==> src/rtl/clock_time_dp.sv <==
// Clock-mode time-of-day datapath.
// A free-running divider produces a 100 Hz tick that drives a
// centisecond -> second -> minute -> hour cascade. One-cycle adjust pulses from
// the control unit bump the sec/min/hour fields by one without carrying.
// All outputs come straight from registers.
module clock_time_dp #(
    parameter int F_COUNT   = 100_000_000,  // clk cycles per second, multiple of 100
    parameter int HOUR_INIT = 12            // hour loaded on reset, 0..23
) (
    input  logic       clk,
    input  logic       rst,         // asynchronous, active low
    input  logic       i_en,
    input  logic       i_btn_sec,
    input  logic       i_btn_min,
    input  logic       i_btn_hour,
    output logic [6:0] o_msec,
    output logic [5:0] o_sec,
    output logic [5:0] o_min,
    output logic [4:0] o_hour
);

    localparam int               DIV_N    = F_COUNT / 100;
    localparam int               DIV_W    = (DIV_N > 1) ? $clog2(DIV_N) : 1;
    localparam logic [DIV_W-1:0] DIV_LAST = DIV_W'(DIV_N - 1);

    localparam logic [6:0] MSEC_LAST = 7'd99;
    localparam logic [5:0] SEC_LAST  = 6'd59;
    localparam logic [5:0] MIN_LAST  = 6'd59;
    localparam logic [4:0] HOUR_LAST = 5'd23;

    logic [DIV_W-1:0] r_div;
    logic [6:0]       r_msec;
    logic [5:0]       r_sec;
    logic [5:0]       r_min;
    logic [4:0]       r_hour;

    logic [DIV_W-1:0] w_div_nxt;
    logic [6:0]       w_msec_nxt;
    logic [5:0]       w_sec_nxt;
    logic [5:0]       w_min_nxt;
    logic [4:0]       w_hour_nxt;

    logic w_tick;
    logic w_carry_sec;
    logic w_carry_min;
    logic w_carry_hour;
    logic w_inc_sec;
    logic w_inc_min;
    logic w_inc_hour;

    // The tick only exists while running; a frozen divider never fires.
    assign w_tick = i_en & (r_div == DIV_LAST);

    // Ripple carries are purely combinational so a full-day rollover lands on
    // one edge. An adjusted field swallows the carry that would leave it.
    assign w_carry_sec  = w_tick & (r_msec == MSEC_LAST);
    assign w_carry_min  = w_carry_sec & ~i_btn_sec & (r_sec == SEC_LAST);
    assign w_carry_hour = w_carry_min & ~i_btn_min & (r_min == MIN_LAST);

    // Adjust and incoming carry both mean "+1 once", so they simply OR.
    assign w_inc_sec  = i_btn_sec  | w_carry_sec;
    assign w_inc_min  = i_btn_min  | w_carry_min;
    assign w_inc_hour = i_btn_hour | w_carry_hour;

    // Next-state values for the divider and every time field.
    always_comb begin
        // NOTE: every output of this block gets a default first, so no path
        // leaves a value unassigned and no latch can be inferred.
        w_div_nxt  = r_div;
        w_msec_nxt = r_msec;
        w_sec_nxt  = r_sec;
        w_min_nxt  = r_min;
        w_hour_nxt = r_hour;

        if (i_en) begin
            w_div_nxt = (r_div == DIV_LAST) ? '0 : r_div + DIV_W'(1);
        end
        if (w_tick) begin
            w_msec_nxt = (r_msec == MSEC_LAST) ? 7'd0 : r_msec + 7'd1;
        end
        if (w_inc_sec) begin
            w_sec_nxt = (r_sec == SEC_LAST) ? 6'd0 : r_sec + 6'd1;
        end
        if (w_inc_min) begin
            w_min_nxt = (r_min == MIN_LAST) ? 6'd0 : r_min + 6'd1;
        end
        if (w_inc_hour) begin
            w_hour_nxt = (r_hour == HOUR_LAST) ? 5'd0 : r_hour + 5'd1;
        end
    end

    // State register; reset forces the known time of day immediately.
    always_ff @(posedge clk or negedge rst) begin
        if (!rst) begin
            r_div  <= '0;
            r_msec <= 7'd0;
            r_sec  <= 6'd0;
            r_min  <= 6'd0;
            r_hour <= 5'(HOUR_INIT);
        end else begin
            // NOTE: non-blocking assignments make every register sample the
            // pre-edge values, which is what the carry chain above assumes.
            r_div  <= w_div_nxt;
            r_msec <= w_msec_nxt;
            r_sec  <= w_sec_nxt;
            r_min  <= w_min_nxt;
            r_hour <= w_hour_nxt;
        end
    end

    assign o_msec = r_msec;
    assign o_sec  = r_sec;
    assign o_min  = r_min;
    assign o_hour = r_hour;

endmodule

==> config.mk <==
export PLATFORM = asap7
export DESIGN_NAME = clock_time_dp
export DESIGN_NICKNAME = d
export VERILOG_FILES = /design/src/rtl/clock_time_dp.sv
export SDC_FILE = /design/constraint.sdc
export NUM_CORES = 1
export LEC_CHECK = 0
export ABC_AREA = 0
export BUFFER_PORTS_ARGS = -buffer_cell BUFx2_ASAP7_75t_R
export CAP_MARGIN = 20
export CORE_AREA = 1.5 1.5 12.1 7.1
export CORNER = BC
export CTS_BUF_LIST = BUFx4_ASAP7_75t_R
export DETAILED_ROUTE_END_ITERATION = 6
export DIE_AREA = 0 0 13.6 8.6
export PLACE_DENSITY = 0.88
export SYNTH_ARGS = -nofsm -noshare
export SYNTH_HDL_FRONTEND = slang
export SYNTH_SLANG_ARGS = --single-unit
==> constraint.sdc <==
# times in ps, capacitances in fF
create_clock -name clk -period 430 [get_ports clk]
set_input_delay 86 -clock clk [delete_from_list [all_inputs] [get_ports clk]]
set_output_delay 86 -clock clk [all_outputs]
set_load 0.5 [all_outputs]
# Yosys cells after proc, flatten, opt, wreduce, memory -nomap -nowiden
# Index checks and enable logic that the tools add are counted.
# totals
regBits,44
elab_cells,31
# op_classes
addsub,5
eq_ne,5
n_mux,5
n_bitwise,11
# op_table
cell,count
20-bit by 1-bit adder with 20-bit output (second input constant),1
20-bit equality test (second input constant),1
20-bit two-way mux,1
6-bit by 1-bit adder with 6-bit output (second input constant),2
6-bit equality test (second input constant),2
6-bit two-way mux,2
7-bit by 1-bit adder with 7-bit output (second input constant),1
7-bit equality test (second input constant),1
7-bit two-way mux,1
1-bit bitwise AND,6
5-bit by 1-bit adder with 5-bit output (second input constant),1
5-bit equality test (second input constant),1
5-bit two-way mux,1
1-bit OR,3
1-bit NOT,2

# Logic depth before layout (Yosys ltp)
# Gate-level depths: netlist (run 1).
# logic_depth
word_depth,8
mapped_depth,7
mapped_depth_nobuf,6

# Least setup slack after synthesis (run 1)
# No wires, ideal clock.
# synth_path
path_type,input to register
from,input port i_en
to,register r_div[9]
setup_ps,14.8
arrival_time_ps,236.3
required_ps,415.2
setup_slack_ps,178.9
path_stages,7
cell_sequence,INVx1 OR4x1 OR5x1 BUFx2 OR3x1 NAND2x1 OA211x2
# synth_lines
element,line,text
"start, declared",12,"input logic i_en,"
"end signal, assigned",103,r_div <= w_div_nxt;
"end, declared",31,logic [DIV_W-1:0] r_div;

# Worst setup path after layout (run 1)
# layout_path
from,register r_div[12]
to,"register r_min[5], in the netlist o_min[5]"
# layout_between
elab_chain_cells,6
# layout_rtl
element,line,text
20-bit equality test,52,assign w_tick = i_en & (r_div == DIV_LAST);
1-bit bitwise AND,52,
1-bit bitwise AND,56,assign w_carry_sec = w_tick & (r_msec == MSEC_LAST);
1-bit bitwise AND (2 in series),57,assign w_carry_min = w_carry_sec & ~i_btn_sec & (r_sec == SEC_LAST);
1-bit OR,62,assign w_inc_min = i_btn_min | w_carry_min;
"end signal, assigned",106,r_min <= w_min_nxt;
"end, declared",34,logic [5:0] r_min;
# No other way between the ends.
# A chain may end at the register's enable or synchronous reset.

==> flow_metrics.py, run 1 <==
metrics = {
    "setup_path": {
        "rr_endpoint": "o_min[5]$_DFFE_PN0P_",
        "path_common_cell": "AND5x1",
        "timing.rr.start": "r_div[12]$_DFFE_PN0P_",
        "cp.arrival_ps": 299,
        "critPathTopFamily": "simple AND/OR/NAND/NOR gates",
        "rr_worst_depth": 6,
        "critPathMaxFanout": 10,
        "start_kind": "register",
        "critical_path_buf_inv_count": 0,
        "worst_ep_required_time_ps": 460,
        "cp.depth": 6,
        "slowest_stage": "AND5x1",
        "slowest_delay_ps": 58,
        "end_kind": "register",
        "path_cells": "AND4x1 > AND5x1 > AND5x1 > AOI21x1 > OR4x1 > NAND2x1",
        "ff2ff_setup_slack_ps": 161,
        "crit_type": "register to register",
    },
    "detailed_routing": {
        "antenna_left": 0,
        "drt_iter0_drc": 65,
        "wl_m4_um": 81,
        "wl_um": 576,
        "wl_m2_um": 241,
        "wl_m3_um": 236,
        "num_vias": 2260,
        "firstDrtPassIters": 3,
        "vias_per_cell": 6.746,
        "drc": 0,
        "routedWlPerCell_um": 1.719,
    },
    "synth": {
        "yosys.cell_types.count": 29,
        "synth_area_um2": 33.02,
        "synthFlopType": "DFFASRHQNx1",
        "yosys-top-cells-count": "44 x DFFASRHQNx1, 37 x INVx1, 13 x XNOR2x2, 12 x NOR2x1, 12 x OR3x1",
        "postSynthCellCount": 218,
        "ys_top_cells_by_area": "DFFASRHQNx1 51%, XNOR2x2 6.3%, INVx1 4.9%",
        "synth.largest_area_cell": "DFFASRHQNx1",
        "syn_area_per_cell_um2": 0.1515,
        "yosysWarningCount": 1,
        "yosysTopAreaCellShare_pct": 50.51,
        "synth.most_common_cell": "DFFASRHQNx1",
        "ys_ff_latch": 44,
        "synth-async-reset-ratio_pct": 100.0,
        "seq_area_frac_synth_pct": 50.51,
    },
    "die": {
        "pin_count": 30,
        "dieArea_um2": 117.0,
        "initial_core_util_pct": 57.78,
        "rows": 20,
        "dieWidth_um": 13.60,
        "core-area_um2": 57.15,
        "die_height_um": 8.600,
    },
    "global_routing": {
        "grt_pass1_vias": 1946,
        "grt_pass1_wl_um": 950,
        "grt_overflow": 0,
        "grtUsageTotal_pct": 6.157,
        "grt_max_degree": 45,
    },
    "pwr": {
        "total_power_mw": 0.5831,
        "peakVddDrop_mv": 5.456,
        "power_density_nw_per_um2": 15110,
        "p_leak_nw": 18.18,
    },
    "finish": {
        "drive_gt1_share_pct": 27.12,
        "fin_area_um2": 38.59,
        "antenna_cells": 0,
        "fin_util_pct": 67.53,
        "fin_nets": 300,
        "final_cells": 335,
        "syn_to_final_growth_pct": 16.86,
    },
    "sta": {
        "final_hold_viol_count": 0,
        "drv_slew": 0,
        "finalWorstSetupSlack_ps": 161.1,
        "rsz0062_at_grt": "false",
        "whs_ps": 39.95,
        "setup_viol": 0,
        "slew_headroom_pct": 52.22,
        "clock.fmax_ghz": 3.720,
        "fin_setup_tns_ps": 0,
        "fin_skew_ps": 2.476,
        "worst_pin_slew_ps": 152.9,
        "layout_worst_path_cycle_share_pct": 62.52,
        "min_period_ps": 268.9,
    },
    "place": {
        "portBuffers": 29,
        "dpl_cell_area_um2": 37.89,
        "gp_congestion": 0.5507,
        "dpl_worst_slack_ps": 139.1,
        "hpwl_um": 445.2,
        "dp_cells": 327,
    },
    "cts": {
        "htreeDepth": 2,
        "cts_tree": "built",
        "root_buffer": "BUFx4",
        "cts_buffers": 5,
        "cts_setup_buffers": 0,
        "clk_pin_slew_worst_paths_ps": 20,
        "clk_latency_ps": 42,
        "clockBufferDepth": 2,
        "cts_hold_buf": 0,
        "post_cts_resized": 0,
        "cts_sinks": 44,
    },
    "hold_path": {
        "min_from": "o_hour[4]$_DFFE_PN0P_",
        "hold-path-cell-count": 1,
        "hold_class": "register to register",
        "worstHoldEndpoint": "o_hour[4]$_DFFE_PN0P_",
    },
    "run_status": {
        "status": "complete, no violations",
    },
    "run": {
        "maxCapViolCount": 0,
    },
}
## layout make-up
| type | count | area (µm²) |
|---|---|---|
| sequential | 44 | 16.68 |
| timing repair buffer | 29 | 2.114 |
| tie | 44 | 1.925 |
| multi-input combinational | 133 | 14.39 |
| tap | 40 | 1.166 |
| fill | 306 | 18.56 |
| clock buffer | 5 | 0.5103 |
| clock inverter | 3 | 0.1895 |
| inverter | 37 | 1.618 |
## layer usage
| metal | GRT usage [%] | vias to the layer above | part of all wire (%) |
|---|---|---|---|
| M7 | 0 | - | 0 |
| M6 | 0 | 0 | 0 |
| M5 | 1.783 | 0 | 3.0 |
| M4 | 2.448 | 19 | 14 |
| M3 | 9.702 | 175 | 41 |
| M2 | 16.75 | 1222 | 42 |
| M1 | - | 844 | - |
## cell families (layout without fill, tap and decap cells)
family,count (synthesis),after routing,share of synthesized area (%)
compound gates,38,38,12.58
xor+xnor,17,17,8.300
buf+inv,40,74,5.784
flops,44,44,50.51
other cells,1,44,0.1325
simple gates,78,78,22.69
## layout by cell type (no fill, tap or decap), types with 8 or more instances in the layout
master        n
DFFASRHQNx1  44
TIEHIx1      44
INVx1        37
BUFx2        29
XNOR2x2      13
OR3x1        12
NOR2x1       12
OAI21x1       9
AND2x2        9
OR4x1         8
NAND2x1       8
AO21x1        8
OA21x2        8
## registers in the layout, summed over array words and instances, names as in the netlist
name / count
o_msec: 7
r_div: 20
o_hour: 5
o_min: 6
o_sec: 6
## where the power goes
part	internal (mW)	total (mW)	switching [mW]
sequential	0.212	0.280	0.0677
clock	0.0308	0.0819	0.0511
combinational	0.123	0.221	0.0986
total	0.366	0.583	0.217
## how the worst max path moves through the flow
stage,endpoint,slack [ps],start
final,o_min[5]$_DFFE_PN0P_,161,r_div[12]$_DFFE_PN0P_
after global routing,o_min[5]$_DFFE_PN0P_,154,r_div[12]$_DFFE_PN0P_
after CTS,o_min[5]$_DFFE_PN0P_,161,r_div[12]$_DFFE_PN0P_
after detailed placement,o_min[5]$_DFFE_PN0P_,139,i_en
after global placement,o_min[5]$_DFFE_PN0P_,142,i_en
after floorplan,r_div[9]$_DFFE_PN0P_,179,i_en
Power figures use the tool's default switching activity.
==> run 2, diff against run 1 <==
==> constraint.sdc (replaced) <==
# times in ps, capacitances in fF
create_clock -name clk -period 260 [get_ports clk]
set_input_delay 52 -clock clk [delete_from_list [all_inputs] [get_ports clk]]
set_output_delay 52 -clock clk [all_outputs]
set_load 0.5 [all_outputs]
==> flow_metrics.py, run 2 (synthesis results as in run 1) <==
metrics = {
    "run_status": {
        "status": "complete, no violations",
    },
    "setup_path": {
        "start_kind": "register",
        "ff2ff_setup_slack_ps": 11,
        "cp-startpoint": "r_div[11]$_DFFE_PN0P_",
        "crit_type": "register to register",
        "worst_ep_required_time_ps": 291,
        "end_kind": "register",
        "rr_endpoint": "o_sec[5]$_DFFE_PN0P_",
        "critPathMaxFanout": 9,
        "cp.arrival_ps": 279,
        "timing.rr.start": "r_div[11]$_DFFE_PN0P_",
        "rr_worst_depth": 6,
        "endpoint": "o_sec[5]$_DFFE_PN0P_",
    },
    "global_routing": {
        "grtUsageTotal_pct": 6.329,
        "grt_overflow": 0,
        "grt_max_degree": 45,
        "grt_pass1_vias": 2049,
        "grt_pass1_wl_um": 979,
    },
    "pwr": {
        "clkPwrFrac_pct": 14.2,
        "p_int_mw": 0.6208,
        "seqPwrFrac_pct": 46.0,
        "power_switching_mw": 0.3713,
        "peakVddDrop_mv": 9.799,
        "power_density_nw_per_um2": 24850,
        "swShare_pct": 37.43,
        "p_leak_nw": 19.43,
        "combinationalPowerShare_pct": 39.8,
    },
    "detailed_routing": {
        "drt_iter0_drc": 101,
        "antenna_left": 0,
        "vias_per_cell": 6.732,
        "firstDrtPassIters": 4,
        "routedWlPerCell_um": 1.712,
        "num_vias": 2336,
        "wl_um": 594,
        "drc": 0,
    },
    "die": {
        "initial_core_util_pct": 57.78,
        "rows": 20,
        "die_height_um": 8.600,
        "pin_count": 30,
        "dieWidth_um": 13.60,
        "dieArea_um2": 117.0,
        "core-area_um2": 57.15,
    },
    "place": {
        "gp_congestion": 0.5619,
        "hpwl_um": 463.6,
        "dpl_cell_area_um2": 38.86,
        "portBuffers": 29,
    },
    "finish": {
        "syn_to_final_growth_pct": 20.88,
        "antenna_cells": 0,
        "fin_nets": 312,
        "final_cell_mix": "44 x DFFASRHQNx1, 44 x TIEHIx1, 37 x INVx1, 29 x BUFx2, 13 x XNOR2x2",
        "top_register": "r_div",
        "drive_gt1_share_pct": 30.29,
        "nFillCells": 258,
        "fin_area_um2": 39.92,
        "largest_reg_flops": 20,
    },
    "cts": {
        "clockBufferDepth": 2,
        "cts_sinks": 44,
        "htreeDepth": 2,
        "root_buffer": "BUFx4",
        "cts_hold_buf": 0,
        "clk_pin_slew_worst_paths_ps": 20,
        "cts_buffers": 5,
        "cts_tree": "built",
        "clk_latency_ps": 43,
    },
    "sta": {
        "fin_skew_ps": 3.018,
        "slew_headroom_pct": 51.09,
        "fin_setup_tns_ps": 0,
        "whs_ps": 19.22,
        "final_hold_viol_count": 0,
        "drv_slew": 0,
        "min_period_ps": 248.6,
        "worst_pin_slew_ps": 156.5,
        "layout_worst_path_cycle_share_pct": 95.63,
        "rsz0062_at_grt": "false",
        "clock.fmax_ghz": 4.022,
        "setup_viol": 0,
    },
    "run": {
        "maxCapViolCount": 0,
    },
    "hold_path": {
        "hold_class": "primary input to register",
    },
}
-- run 2: layout make-up --
cell class                      instances  area, µm²  share of cell area (%)
Clock buffer                            5     0.5103                   1.278
Clock inverter                          3     0.2333                  0.5844
Inverter                               37      1.618                   4.054
Multi-Input combinational cell        133      14.57                   36.49
Sequential cell                        44      16.68                   41.78
Tap cell                               40      1.166                   2.922
Tie cell                               44      1.925                   4.821
Timing Repair Buffer                   41      3.222                   8.072
-- run 2: power by group through the flow --
stage | Combinational, mW | Sequential (mW) | Clock [mW]
finish | 0.395 | 0.456 | 0.141
CTS | 0.394 | 0.455 | 0.143
detailed placement | 0.393 | 0.462 | 0
global placement | 0.388 | 0.460 | 0
floorplan | 0.284 | 0.454 | 0
global route | 0.413 | 0.464 | 0.151
-- run 2: metal layers --
layer	track usage (%)	wire length [µm]	vias to the layer above
M1	-	-	869
M2	17.10	249	1274
M3	10.01	243	177
M4	2.724	84	16
M5	1.678	18	0
M6	0	0	0
M7	0	0	-
-- run 2: worst min path at each step --
stage	slack, ps	depth (start not counted)	end	from
2_1_floorplan	26	0	o_hour[2]$_DFFE_PN1P_	rst
3_3_place_gp	39	1	o_hour[4]$_DFFE_PN0P_	o_hour[4]$_DFFE_PN0P_
3_5_place_dp	40	1	o_hour[4]$_DFFE_PN0P_	o_hour[4]$_DFFE_PN0P_
4_1_cts	18	2	r_div[1]$_DFFE_PN0P_	i_en
5_1_grt	18	2	r_div[1]$_DFFE_PN0P_	i_en
6_report	19	2	r_div[1]$_DFFE_PN0P_	i_en
-- run 2: timing repair --
action	4_1_cts	5_1_grt
endpoints found under the setup margin	0	6
setup buffers	0	1
resized for setup	0	1
-- run 2: per-stage QoR --
stage | total power [mW] | std cells | utilization, % | setup slack [ps]
floorplan | 0.7386 | 261 | - | 25.60
CTS | 0.9917 | 346 | 69.29 | 0.4432
detailed placement | 0.8548 | 338 | 67.98 | 3.400
global route | 1.027 | 347 | 69.85 | 8.563
global placement | 0.8475 | 338 | 67.98 | 9.941
finish | 0.9922 | 347 | 69.85 | 11.35
-- run 2: worst max-delay path: stages, from the launching register on --
cell	delay [ps]
DFFASRHQNx1	51
AND4x1	27
AND5x1	34
AND5x2	44
AO21x1	31
AND5x1	32
AO21x2	13
